[src/rtl/mem_pkg.sv]
// mem_pkg: shared constants, state encoding and alignment
// helper for mem_access_ctrl and the RAM model.
package mem_pkg;

  localparam logic [1:0] BYTE  = 2'b00;
  localparam logic [1:0] HALF  = 2'b01;
  localparam logic [1:0] WORD  = 2'b10;
  localparam logic [1:0] DWORD = 2'b11;

  localparam logic READ  = 1'b0;
  localparam logic WRITE = 1'b1;

  localparam logic ENABLE = 1'b0;

  typedef enum logic [2:0] {
    IDLE,
    SETUP,
    WAIT,
    RECOVER,
    DONE
  } state_t;

  function automatic logic is_aligned(
    input logic [1:0] dt,
    input logic [2:0] a
  );
    logic r;
    unique case (dt)
      HALF:    r = ~a[0];
      WORD:    r = (a[1:0] == 2'b00);
      DWORD:   r = (a[2:0] == 3'b000);
      default: r = 1'b1;
    endcase
    return r;
  endfunction

endpackage

[src/rtl/sync_2ff.sv]
// sync_2ff: SYNC_STAGES-deep flop chain for an async level.
// Ports: clk, rst_n (sync, active low), d (async in), q (synced).
module sync_2ff #(
  parameter int SYNC_STAGES = 2
) (
  input  logic clk,
  input  logic rst_n,
  input  logic d,
  output logic q
);

  logic [SYNC_STAGES-1:0] sr;

  always_ff @(posedge clk) begin
    if (!rst_n) begin
      sr <= '0;
    end else begin
      sr[0] <= d;
      for (int i = 1; i < SYNC_STAGES; i++) begin
        sr[i] <= sr[i-1];
      end
    end
  end

  assign q = sr[SYNC_STAGES-1];

endmodule

[src/rtl/mem_access_ctrl.sv]
// mem_access_ctrl: CPU-side master for the 256-byte RAM mfa/mfc
// handshake. CPU: req/rw/dtype/addr/wdata -> busy/done/err/rdata.
// RAM: mem_* outputs, mem_mfc/mem_data_out inputs.
module mem_access_ctrl
  import mem_pkg::*;
#(
  parameter int TIMEOUT     = 64,
  parameter int SYNC_STAGES = 2
) (
  input  logic        clk,
  input  logic        rst_n,
  input  logic        req,
  input  logic        rw,
  input  logic [1:0]  dtype,
  input  logic [7:0]  addr,
  input  logic [63:0] wdata,
  output logic        busy,
  output logic        done,
  output logic        err,
  output logic [63:0] rdata,
  output logic        mem_enable,
  output logic        mem_r_w,
  output logic        mem_mfa,
  output logic        mem_dwp1,
  output logic [1:0]  mem_dtype,
  output logic [7:0]  mem_addr,
  output logic [31:0] mem_data_in,
  input  logic        mem_mfc,
  input  logic [31:0] mem_data_out
);

  localparam int CW = $clog2(TIMEOUT + 1);
  localparam logic [CW-1:0] CNT_MAX = CW'(TIMEOUT);
  localparam logic [CW-1:0] CNT_MIN = CW'(SYNC_STAGES);

  state_t state, state_n;

  logic        rw_q;
  logic [1:0]  dtype_q;
  logic [7:0]  addr_q;
  logic [63:0] wdata_q;
  logic        beat;
  logic        err_q;
  logic [CW-1:0] cnt;
  logic [63:0] rdata_q;

  logic mfc_s;
  logic start;
  logic ok;
  logic acc;
  logic tmo;
  logic hi_beat;

  sync_2ff #(
    .SYNC_STAGES(SYNC_STAGES)
  ) u_sync (
    .clk  (clk),
    .rst_n(rst_n),
    .d    (mem_mfc),
    .q    (mfc_s)
  );

  assign ok    = is_aligned(dtype, addr[2:0]);
  assign start = (state == IDLE) && req;

  // The first SYNC_STAGES cycles of WAIT only flush a level
  // left over from the previous access out of the synchronizer.
  assign acc = (state == WAIT) && mfc_s
            && (cnt >= CNT_MIN);
  assign tmo = (state == WAIT) && !acc
            && (cnt == CNT_MAX);

  assign hi_beat = (dtype_q == DWORD) && !beat;

  always_ff @(posedge clk) begin
    if (!rst_n) begin
      state <= IDLE;
    end else begin
      state <= state_n;
    end
  end

  always_comb begin
    state_n = state;
    unique case (state)
      IDLE: begin
        if (req) begin
          state_n = ok ? SETUP : DONE;
        end
      end
      SETUP: state_n = WAIT;
      WAIT: begin
        if (acc) begin
          state_n = RECOVER;
        end else if (tmo) begin
          state_n = DONE;
        end
      end
      RECOVER: begin
        state_n = hi_beat ? SETUP : DONE;
      end
      DONE:    state_n = IDLE;
      default: state_n = IDLE;
    endcase
  end

  always_ff @(posedge clk) begin
    if (!rst_n) begin
      rw_q    <= READ;
      dtype_q <= BYTE;
      addr_q  <= '0;
      wdata_q <= '0;
      beat    <= 1'b0;
      err_q   <= 1'b0;
      cnt     <= '0;
      rdata_q <= '0;
    end else begin
      if (start) begin
        rw_q    <= rw;
        dtype_q <= dtype;
        addr_q  <= addr;
        wdata_q <= wdata;
        beat    <= 1'b0;
        err_q   <= ~ok;
      end
      if (state == RECOVER && hi_beat) begin
        beat <= 1'b1;
      end
      if (state == DONE) begin
        beat <= 1'b0;
      end
      if (state == WAIT) begin
        if (cnt != CNT_MAX) begin
          cnt <= cnt + 1'b1;
        end
      end else begin
        cnt <= '0;
      end
      if (tmo) begin
        err_q <= 1'b1;
      end
      if (acc && rw_q == READ) begin
        if (hi_beat) begin
          rdata_q[63:32] <= mem_data_out;
        end else begin
          rdata_q[31:0] <= mem_data_out;
          if (dtype_q != DWORD) begin
            rdata_q[63:32] <= '0;
          end
        end
      end
    end
  end

  assign busy  = (state != IDLE);
  assign done  = (state == DONE);
  assign err   = done && err_q;
  assign rdata = rdata_q;

  assign mem_enable = (state == SETUP
                    || state == WAIT
                    || state == RECOVER)
                    ? ENABLE : ~ENABLE;
  assign mem_mfa     = (state == WAIT);
  assign mem_r_w     = rw_q;
  assign mem_dwp1    = ~beat;
  assign mem_dtype   = dtype_q;
  assign mem_addr    = addr_q;
  assign mem_data_in = hi_beat ? wdata_q[63:32]
                               : wdata_q[31:0];

endmodule

[config.mk]
export PLATFORM = asap7
export DESIGN_NAME = mem_access_ctrl
export DESIGN_NICKNAME = d
export VERILOG_FILES = /design/src/rtl/mem_pkg.sv /design/src/rtl/sync_2ff.sv /design/src/rtl/mem_access_ctrl.sv
export SDC_FILE = /design/constraint.sdc
export NUM_CORES = 1
export LEC_CHECK = 0
export BUFFER_PORTS_ARGS = -buffer_cell BUFx2_ASAP7_75t_R
export CAP_MARGIN = 20
export CORE_ASPECT_RATIO = 1.5
export CORE_MARGIN = 1.5
export CORE_UTILIZATION = 40
export CORNER = TC
export DETAILED_ROUTE_END_ITERATION = 8
export PLACE_DENSITY_LB_ADDON = 0.05
export SYNTH_ARGS = -nofsm -noshare
export SYNTH_HDL_FRONTEND = slang
export SYNTH_HIERARCHICAL = 1
export SYNTH_MINIMUM_KEEP_SIZE = 0
export SYNTH_SLANG_ARGS = --single-unit
[constraint.sdc]
# times in ps, capacitances in fF
create_clock -name clk -period 300 [get_ports clk]
set_input_delay 90 -clock clk [delete_from_list [all_inputs] [get_ports clk]]
set_output_delay 90 -clock clk [all_outputs]
set_load 5 [all_outputs]
======== Word-level counts from Yosys, hierarchy flattened ========
Cells that the tools add are included.
cells by class
  $add $sub $neg .......................... 1
  magnitude comparators ................... 1
  equality and inequality tests ........... 13
  multiplexer cells ....................... 15
  bitwise operators ....................... 6
  reductions and logical operators ........ 25
operator list
  cell                                                  number
  2-to-1 mux 32 bit                                     3
  2-to-1 mux 3 bit                                      5
  case mux 3 bit (4 select lines)                       1
  logical AND 1 bit                                     9
  AND reduction 2 bit                                   4
  adder 7 x 1 -> 7 bit (second input constant)          1
  == test 7 bit (second input constant)                 1
  >= comparator 7 x 2 -> 1 bit (second input constant)  1
  != test 7 bit (second input constant)                 1
  == test 2 bit (second input constant)                 3
  == test 3 x 2 -> 1 bit (second input constant)        2
  logical NOT 3 bit                                     2
  inverter 1 bit                                        6
  nonzero test 2 bit                                    3
  2-to-1 mux 1 bit                                      5
  != test 2 bit (second input constant)                 2
  == test 3 x 1 -> 1 bit (second input constant)        1
  == test 3 bit (second input constant)                 1
  != test 3 x 1 -> 1 bit (second input constant)        1
  case mux 1 bit (3 select lines)                       1
  nonzero test 3 bit                                    1
  == test 2 x 1 -> 1 bit (second input constant)        1
  logical NOT 1 bit                                     2
  logical NOT 2 bit                                     1
  2 further kinds                                       3
word-level totals
  bits in registers ....................... 153
  bits of input ports ..................... 111
  output and inout bits ................... 113
  word-level logic and storage cells ...... 72

======== Logic depth before layout (Yosys ltp) ========
Gate-level depths: netlist (run 1).
  depth in word-level cells ............... 9
  mapped depth ............................ 7
  gate-level depth less buffers ........... 5

======== By module ========
The synthesis (run 1) kept the hierarchy.
modules (own cells, without submodules)
  module           instances  cells an instance  area each (um^2)  seq. area each (um^2)
  mem_access_ctrl  1          670                92.218            44.032
  sync_2ff         1          6                  0.977             0.583

======== Worst setup path after synthesis (run 1) ========
OpenSTA, ideal clock, no wires.
  kind .................................... register to output
  start point ............................. register dtype_q[1], in the netlist mem_dtype[1]
  end point ............................... output mem_data_in[0]
  arrival time ............................ 232.0 ps
  required time ........................... 210.0 ps
  slack ................................... -22.0 ps
  stages on the path, launching flop included .. 7
  path buffers ............................ 2
  path through ............................ DFFHQNx1 > INVx1 > AND3x1 > BUFx3 > BUFx2 > AND2x2 > AOI21x1
on the way
  cells in the longest elaborated chain, start to end .. 3
RTL lines
  element                   line                    source
  start: declaration        mem_access_ctrl.sv:39   logic [1:0] dtype_q;
  start signal: assignment  mem_access_ctrl.sv:120  dtype_q <= dtype;
  == test 2 bit             mem_access_ctrl.sv:73   assign hi_beat = (dtype_q == DWORD) && !beat;
  logical AND 1 bit         mem_access_ctrl.sv:73
  2-to-1 mux 32 bit         mem_access_ctrl.sv:169  assign mem_data_in = hi_beat ? wdata_q[63:32]
  end: declaration          mem_access_ctrl.sv:27   output logic [31:0] mem_data_in,
No other way between the ends.

======== Final worst setup path (run 1) ========
  start point ............................. register beat
  end point ............................... output mem_data_in[17]
on the way
  cells in the longest elaborated chain, start to end .. 3
RTL lines
  element                   line                    source
  start: declaration        mem_access_ctrl.sv:42   logic beat;
  start signal: assignment  mem_access_ctrl.sv:113  beat <= 1'b0;
  start signal: assignment  mem_access_ctrl.sv:123  beat <= 1'b0;
  start signal: assignment  mem_access_ctrl.sv:127  beat <= 1'b1;
  logical NOT 1 bit         mem_access_ctrl.sv:73
  logical AND 1 bit         mem_access_ctrl.sv:73
  2-to-1 mux 32 bit         mem_access_ctrl.sv:169
No other way between the ends.

==> summary by stage, run 1 <==
Worst setup path
Along the worst path, the maximum fanout reaches 5. The data arrival time at the worst-slack endpoint is 279 ps. The worst setup path is captured at an output port. The source of the worst register-to-register timing path is cnt[2].

The critical path in this run is classified as reg -> out. The delay of the slowest cell on the worst path is 62 ps. The critical path launch point type is a register. The most numerous cell type found on the critical path is BUFx3. Among all stages on the critical path, the largest delay is contributed by DFFHQNx2. The critical path goes through INVx2, OR3x2, BUFx3, AOI21x1, BUFx3. At the worst endpoint, the required time is 210 ps. The worst setup path startpoint is beat.

Clocking
The clock drives 153 sinks. The clock insertion delay at the later pin of the skew report is 85 ps. The clock buffer count from CTS is 17. TritonCTS built the clock tree. CTS placed an instance of BUFx4 at the clock tree root. The CTS clock-pin slew for the worst setup and hold paths is 16 ps.

The maximum count of clock buffers along a single path is 2. In this run, post-CTS hold repair placed 0 buffers. The H-tree was split into 4 levels.

Place
The routability congestion estimate from global placement is 0.584. Counting tap cells, the placed design contains a total of 999 instances. The HPWL after detailed placement is ~1.8 mm.

During placement, the flow inserted port buffers numbering 223. At the placement stage, the worst setup path has a slack of -4.28 ps.

Flow run
The max-cap check violation count is 0.

Synthesis
Synthesis instantiated 32 different standard cells from the library. The number of synthesis warnings is 33. The post-synthesis sequential area ratio is 0.479. The post-synthesis area per instance is 0.138 sq um.

After technology mapping, the gate count stands at slightly below 700. In this run the cell area of the synthesized design comes to 93.2 sq um. For this run, asynchronously set or reset flops after synthesis account for 0. The post-synth net total is 787. Synthesis inferred 153 register bits.

The most used flip-flop cell after synthesis is DFFHQNx1.

STA
The post-route worst hold slack is 25.0 ps. The worst-case setup margin in the final layout is -68.6 ps. The final hold violation count is 0. The highest clock rate is 2710 MHz. The final setup violation count is 40. Of the available clock period, the critical path in the final layout requires 1.23. The final critical-path required period is 369 ps. Setup repair after global routing could not meet its margin everywhere. The max-slew violation count was 0. Between clock sinks in the finished design, the worst skew comes to 5.36 ps.

The slew at the pin with the worst max-slew slack is 107 ps. The worst slew margin relative to its limit is 0.665.

Finish
At the end of the flow the core is filled with cells to 0.529. 0 antenna diodes ended up in the layout. The final net count is 1008. The final cell count without fillers is 1046. Of the cells placed in the final design, the portion with a size suffix greater than 1 is 0.526. The layout-stage area growth over the synthesis result is 29.4%.

Global routing
The total track usage is 0.0890. The via count of the first global-routing pass is 6963. The maximum number of pins on one net before global-route repair is 54. For this run the aggregate overflow at the end of global routing stands at 0. The wire length of the first global-routing pass is 3.81 mm.

Route
For this run, design rule violations remaining after detail routing come to 0. The routed via count is 7305. In the detailed route, the total length drawn on M4 is 295 microns.

In the routed layout, each cell is associated on average with a via count of between 6 and 7. In the detailed route, the total length drawn on M3 is 1.19 mm. The post-detailed-route count of antenna-violating nets is 0. The final wirelength is 2.50 mm. The detail-routed net length per standard cell is 2.39 microns. The detailed-router iteration count before antenna repair is 4. The first routing iteration left 178 violations. In the final routing, the length of wire on M2 measures 851 microns.

Floorplanning
The I/O pin total is 224. The die is 15.5 microns wide. The die footprint is 335 sq um. The die height is 21.7 microns. The number of core rows is 68. After floorplanning, the core was sized to cover 228 sq um. The initial standard-cell utilization of the core is 0.409.

Min path
The tightest min-delay check is of the in -> reg type. The worst hold path begins at mem_mfc.

Power
The power per standard cell area is 21300 mW/mm^2. Power comes to roughly 2600 uW. Across the VDD grid, the largest voltage drop is 5.60 mV. The analysis attributes to cell leakage a power of 0.119 uW.

Outcome
The flow ran to the end, but the final reports show violations. The checks that failed: setup timing.
placed cells by master (no fill, tap or decap), types with 2 or more instances in the layout:
cell,instances
INVx2,4
BUFx24,4
AND3x1,6
INVx1,82
AOI21x1,33
XOR2x2,2
AND2x4,3
OA21x2,4
AO22x1,2
AO21x1,4
DFFHQNx1,152
AND3x4,4
NOR3x1,2
BUFx4f,4
BUFx3,55
AND2x2,36
BUFx6f,18
BUFx2,188
NAND2x1,70
OR4x2,2
OA211x2,111
BUFx10,18
OR4x1,32
AO32x1,34
OAI21x1,3
OR3x1,4
INVx3,4
OR2x2,13
NOR2x1,3
metrics by stage:
stage | TNS [ps] | area (sq um)
after floorplan | 0 | 93.8
after global placement | 0 | 112
after detailed placement | -114 | 112
after CTS | -2532 | 120
after global routing | -2823 | 121
final | -2320 | 121
synth_stat cells (5+ instances only):
library cell | instances | area, sq um
BUFx3 | 7 | 0.612
BUFx6f | 5 | 0.729
OA211x2 | 111 | 12.9
OR4x1 | 32 | 3.27
INVx1 | 85 | 3.72
AOI21x1 | 33 | 3.85
BUFx2 | 50 | 3.65
AND2x2 | 36 | 3.15
OR3x1 | 5 | 0.437
DFFHQNx1 | 153 | 44.6
AO32x1 | 34 | 3.97
OR2x2 | 13 | 1.14
AND3x1 | 7 | 0.612
NAND2x1 | 70 | 6.12
logic make-up (layout without fill, tap and decap cells):
| logic type | count (synthesis) | count (layout) | synth area share |
|---|---|---|---|
| buffers and inverters | 148 | 379 | 0.0940 |
| DFF | 153 | 153 | 0.479 |
| AOI/OAI and AO/OA | 193 | 193 | 0.241 |
| xor gates and xnor gates | 2 | 2 | 0.00344 |
| and+or+nand+nor | 180 | 183 | 0.182 |
final timing paths:
path	endpoint	slack, ps	cells after the start
max reg2reg	rdata[36]	10	4
min	u_sync/sr[0]	25	2
max	mem_data_in[17]	-69	5
min reg2reg	rdata[41]	63	2
power by group:
part | switching [uW] | internal [uW] | total, uW
Sequential | 92.6 | 834 | 927
Clock | 241 | 422 | 662
Combinational | 525 | 456 | 981
sequential cells by signal, summed over array words and instances (netlist names):
| signal | cells |
|---|---|
| err_q | 1 |
| state | 3 |
| mem_addr | 8 |
| rdata | 64 |
| u_sync/sr | 2 |
| beat | 1 |
| mem_dtype | 2 |
| cnt | 7 |
| wdata_q | 64 |
| mem_r_w | 1 |
area by class of cell:
cell class	count	area, sq um
Clock buffer	27	5.95
Multi-Input combinational cell	378	40.6
Inverter	86	3.82
Tap cell	136	3.97
Fill cell	1227	107
Sequential cell	153	44.6
Timing Repair Buffer	261	21.2
Clock inverter	5	0.394
metal layers:
metal  vias up  track usage  share of wire
M1        2808            -              -
M6           0            0              0
M4         132       0.0495           0.12
M7           -            0              0
M3         530        0.175           0.48
M2        3833        0.170           0.34
M5           2       0.0420          0.064
worst max-delay path: cells and delay by family (launching register included):
kind | cells | cell delay, ps
AOI/OAI and AO/OA | 1 | 14
and+or+nand+nor | 1 | 46
buffers and inverters | 3 | 68
DFF | 1 | 62
timing repair:
item | CTS | global route
setup buffers | 8 | 3
setup endpoints to repair | 69 | 72
gates cloned | 5 | 0
resized for setup | 47 | 6
pin swaps | 9 | 4
(Power assumes the default switching activity.)
==> inputs of run 2 (changes only) <==
- PLACE_DENSITY: unset -> 0.66
- PLACE_DENSITY_LB_ADDON: 0.05 -> unset
==> run 2 against run 1 <==
The flow still finishes with violations (setup timing); design area increased by 1.8%; fmax down 1.7%; wire length down 1.4%; sequential cell count unchanged; critical path type unchanged; critical endpoint is now mem_data_in[27].
==> summary by stage, run 2 (synthesized netlist as in run 1, its figures left out) <==
Global routing
The first global-routing pass estimated 3.64 mm of wire. The total track usage is 0.0849. The via count of the first global-routing pass came to 6693.

Entering global routing, the biggest net connects 56 pins. The total overflow reported by the global router is 0.

Worst setup path
The worst setup path startpoint is mem_dtype[0]. On the critical path, the stage with the largest delay is an instance of DFFHQNx1. In this run the critical register-to-register path is captured at rdata[8].

STA puts the critical path data arrival time at ~280 ps. The setup slack of the most critical reg-to-reg path is 0.4 ps. The worst register-to-register path begins at state[2]. The critical path goes through INVx2, AND3x4, BUFx6f, AND2x2, AOI21x1, BUFx3. STA classifies the critical path endpoint as an output port.

The largest single stage delay on the critical path is approximately 62 ps. The number of cells traversed by the worst register-to-register path is 8. The class of the most critical setup path is reg -> out. The critical path launch point type is a register.

The number of buffers and inverters on the critical path is 3. The largest fanout on the critical path is 12. The cell family with the largest share of critical-path delay is buffers and inverters. The worst path required time is approximately 210 ps.

Power
The peak ir drop on the vdd network is slightly above 7 mV. For this design the ratio of total power to cell area is ~22000 mW/mm^2. The analysis attributes to cell leakage a power of 0.123 uW.

Clocking
The maximum count of clock buffers along a single path is 2. The buffer type at the clock tree root is BUFx4. TritonCTS built the clock tree. The clock insertion delay at the later pin of the skew report is 87 ps. The tree built by TritonCTS fans out to 153 sinks. Clock-pin slew was measured on the worst setup and hold paths at 17 ps. The H-tree depth is 4.

The clock buffer count from CTS is 17. The total of hold buffers inserted after clock tree synthesis is 0.

Route
The top layer used by detailed routing is M5. In the detailed route, the total length drawn on M4 is approximately 320 microns. The M2 wire length is 874 microns. The final wirelength is 2.46 mm. Summing over every cut layer, the via total after detailed routing is 7339. The detailed-route vias per instance is 6.90. The pre-antenna-repair detailed-routing pass consisted of 4 iterations.

After detailed routing, the number of remaining DRC violations is 0. The M3 wire length is 1.16 mm. After detailed routing, the average wire length per cell comes to 2.32 microns. In this run the remaining antenna-violating nets after routing total 0. The DRC violation total after the first TritonRoute iteration is 193.

Outcome
The checks that failed: setup timing. The flow ran to the end, but the final reports show violations.

STA
The worst slew margin relative to its limit is 0.696. The final critical-path required period is 375 ps. Between clock sinks in the finished design, the worst skew comes to ~7.0 ps.

The post-route worst hold slack is 25.5 ps. The max-slew violation count was 0. At the pin with the least slew margin, the transition time is 97.3 ps.

The worst-case setup margin in the final layout is -74.9 ps. The setup TNS is -2436 ps. The final hold violation count is 0.

The final critical-path share of the clock period is 1.25. Setup violations remaining at the end of the flow were counted as 37. The highest clock rate is approximately 2700 MHz. Setup repair after global routing could not meet its margin everywhere.

Floorplanning
The width of the die is 15.5 microns. The die height is between 20 and 25 microns. After floorplanning, the core was divided into 68 placement rows. The initial utilization of the core area, before any placement, comes to 0.409. The die footprint is ~340 sq um.

The I/O pin total is between 200 and 250. The core box area is around 230 sq um.

Finish
In the final layout, the share of cells above drive strength 1 is 0.542. Relative to the synthesized area, the layout overhead comes to 31.7%. The final standard cell area without fillers is ~120 sq um. At the end of the flow, the number of nets in the layout was around 1000.

The number of antenna diodes in the final layout is 0. The commonest non-fill, non-tap cell in the layout is BUFx2. The top cell types in the final layout, fill and taps aside, are 185 x BUFx2, 151 x DFFHQNx1, 111 x OA211x2.

Place
The routability congestion estimate from global placement is ~0.55. The number of I/O port buffers is 223. The HPWL after detailed placement is roughly 1.7 mm. The minimum setup slack after placement is -2.17 ps. The instance area at placement is 112 sq um.

Flow run
Max-cap violations in this run came to 0.

Min path
The worst hold path terminates at u_sync/sr[0]. The number of stages on the worst hold path is 2. The type of the most critical hold path is in -> reg.

The start point of the worst min-delay path is mem_mfc.
## run 2: cell count changes in the layout (fill, tap and decap cells not counted), sizes merged
cell	previous run	this run
INV	91	94
OA31	1	2
BUF	288	303
OR4	34	35
AND3	10	7
## run 2: cell type report
type	count	area [sq um]
clock inverter	8	0.773
inverter	86	3.85
clock buffer	23	5.53
fill	1192	105
tap	136	3.97
multi-input combinational	377	40.6
sequential	153	44.6
timing repair buffer	280	23.4
## run 2: what timing repair did
item                       in CTS  in global routing
pin swaps                       6                 32
cloned                          1                  5
setup endpoints to repair      44                 69
resized for setup              63                 12
setup buffers                  13                  9
## run 2: stage by stage
| stage | util | instances | total power [uW] |
|---|---|---|---|
| 6_report | 0.538 | 1063 | 2640 |
| 3_3_place_gp | 0.492 | 1007 | 1870 |
| 3_5_place_dp | 0.492 | 1007 | 1870 |
| 5_1_grt | 0.538 | 1063 | 2720 |
| 4_1_cts | 0.532 | 1052 | 2640 |
| 2_1_floorplan | - | 676 | 1670 |
## run 2: worst max path at each step
stage,end,depth (start not counted),slack [ps]
floorplan,mem_data_in[0],5,2
global placement,rdata[39],4,-3
detailed placement,rdata[60],4,-2
CTS,mem_data_in[23],6,-79
global route,mem_data_in[18],6,-89
finish,mem_data_in[27],6,-75
## run 2: routing by layer
metal	vias up	GRT usage
M4	106	0.0561
M5	0	0.0295
M6	0	0
M3	476	0.163
M2	3914	0.169
M1	2843	-
M7	-	0
## run 2: report_power, final
group | leakage [uW] | total (uW) | internal (uW) | switching, uW
clock | 0.00946 | 663 | 408 | 254
combinational | 0.0797 | 1060 | 517 | 546
sequential | 0.0341 | 920 | 834 | 85.6
total | 0.123 | 2640 | 1760 | 886
==> inputs of run 3 (changes only) <==
- GPL_TIMING_DRIVEN: unset -> 0
- TNS_END_PERCENT: unset -> 30
==> run 3 against run 2 <==
The run still ends with setup timing unresolved; die area unchanged; final cell count rose by 0.94%; total power decreased by 2.0%; non-clock buffer count grew 11; critical endpoint is now mem_data_in[16].
==> summary by stage, run 3 (synthesized netlist as in run 1, its figures left out) <==
Min path
The worst hold path was traced through 2 stages. The type of the most critical hold path is in -> reg.

Clocking
For the worst-skew pair, the clock arrives at the later sink with an insertion delay of 84 ps. The clock drives 153 sinks. No sink is reached through more buffers than the 2 on the longest clock path. The H-tree depth is 4.

The CTS clock-pin slew for the worst setup and hold paths is 16 ps. CTS placed an instance of BUFx4 at the clock tree root. Hold repair after CTS inserted 0 buffers.

TritonCTS built the clock tree. Buffers inserted during clock tree synthesis total 17.

Place
The routability congestion estimate from global placement is ~0.57. The minimum setup slack after placement is -16.0 ps. After detailed placement, the total cell area comes to 114 sq um. The HPWL after detailed placement is 2.01 mm. The number of I/O port buffers is 223.

Finish
In the final design database the tool counted about 1000 nets. The layout-stage area growth over the synthesis result is 31.9%. In the layout the commonest cells are 232 x BUFx2, 150 x DFFHQNx1, 111 x OA211x2. The number of antenna cells inserted is 0. The share of post-route cells with drive strength above 1 is 0.542. Once layout is done, the placed cells without fillers occupy 123 sq um.

Leaving out fill and tap cells, the most frequent cell in the layout is BUFx2.

Floorplanning
The floorplan has 68 rows. The width of the die is 15.5 microns. The core region is roughly 230 sq um. The die footprint is approximately 340 sq um.

The I/O pin total is 224. The initial standard-cell utilization of the core is 0.409. From bottom edge to top edge, the die measures roughly 22 microns.

Worst setup path
Walking the worst path, the cells encountered are INVx2, AND3x4, BUFx12f, BUFx12f, AND2x2, AOI21x1, BUFx3. The worst path required time is roughly 210 ps. The class of the most critical setup path is reg -> out. The delay of the slowest cell on the worst path is between 60 and 70 ps. The largest fanout on the critical path is 10. The most used cell along the critical path is BUFx12f. The element type at the critical path end is an output port. The worst setup path is launched from a register. For the worst setup path, the data arrival time is between 200 and 300 ps. The critical path's slowest cell is DFFHQNx1. The number of cells on the worst reg-to-reg path is 5.

Power
The power per standard cell area is approximately 21000 mW/mm^2. The leakage component of the power is 0.124 uW. The peak ir drop on the vdd network is 5.11 mV.

The total power is 2590 uW.

Flow run
Max-cap violations in this run came to 0.

STA
Clock skew on the completed layout was measured at 4.66 ps. The final hold violation count was 0. Measured against its own limit, the worst slew margin works out to 0.799. For the pin with the worst max-slew slack, the measured transition is 64.3 ps. Setup repair after global routing could not meet its margin everywhere. The routed design could run at a clock period as short as approximately 390 ps. The max-slew violation count came to 0. After routing, the total negative slack on setup checks comes to -2816 ps. The highest clock rate is 2590 MHz.

On the final layout, the worst hold slack is between 20 and 25 ps. Once routing completed, OpenROAD measured the worst setup slack at -86.3 ps. The final setup violation count is 37. The final critical-path share of the clock period is 1.29.

Route
The DRC violation total after the first TritonRoute iteration is 122. The detail-routed net length per standard cell is between 2 and 2.5 microns. After detailed routing, the number of vias per cell comes to 6.79. The final wirelength is between 2 and 3 mm.

The remaining routing DRC violations is 0. The final route contains 7285 vias. The detailed-router iteration count before antenna repair is 4. The post-detailed-route count of antenna-violating nets is 0.

Outcome
The checks that failed: setup timing. The run finished, with violations left.

Global routing
The maximum number of pins on one net before global-route repair is 17. The layer flagged by global routing as most heavily used is M3. In the global route stage, M3 resource usage came out at 0.185. The total overflow reported by the global router is 0. The first global-routing pass estimated between 3 and 4 mm of wire. The via count of the first global-routing pass came to 6952. The M2 track demand over resource is 0.171. The M4 track demand over resource is 0.0572. The total track usage is 0.0907.
-- run 3: layout make-up --
type                            count  area [sq um]
Buffer                             62          6.27
Clock buffer                       29          6.08
Clock inverter                      3         0.321
Fill cell                        1187           105
Inverter                           86          3.82
Multi-Input combinational cell    375          40.4
Sequential cell                   153          44.7
Tap cell                          136          3.97
Timing Repair Buffer              229          17.4
-- run 3: power breakdown --
group	total, uW	leakage (uW)	switching [uW]	internal (uW)
sequential	928	0.0342	92.5	835
combinational	998	0.0798	533	465
clock	666	0.00953	240	427
total	2590	0.124	865	1730
-- run 3: worst max-delay path: cells and delay by family, from the launching register on --
family          cells  cell delay [ps]
compound gates      1               12
buf+inv             4               80
flops               1               62
simple gates        2               52
-- run 3: final timing paths --
kind                            slack, ps               to    startpoint
worst min-delay path                   25     u_sync/sr[0]       mem_mfc
worst min register to register         63        rdata[60]     rdata[60]
worst max-delay path                  -86  mem_data_in[16]  mem_dtype[0]
worst max register to register         21        rdata[56]        cnt[5]
-- run 3: stage by stage --
stage                util  std cells
finish              0.539       1073
global route        0.539       1073
CTS                 0.539       1073
detailed placement  0.500       1035
global placement    0.500       1035
floorplan               -        676
-- run 3: layer usage --
metal,wire length (microns),vias to the layer above
M1,-,2856
M2,884,3841
M3,1230,473
M4,319,113
M5,106,2
M6,0,0
M7,0,-
-- run 3: repair_timing --
item | 4_1_cts | 5_1_grt
setup endpoints to repair | 37 | 38
cloned | 2 | 0
setup buffers | 4 | 0
pin swaps | 1 | 0
gates resized for setup | 62 | 3
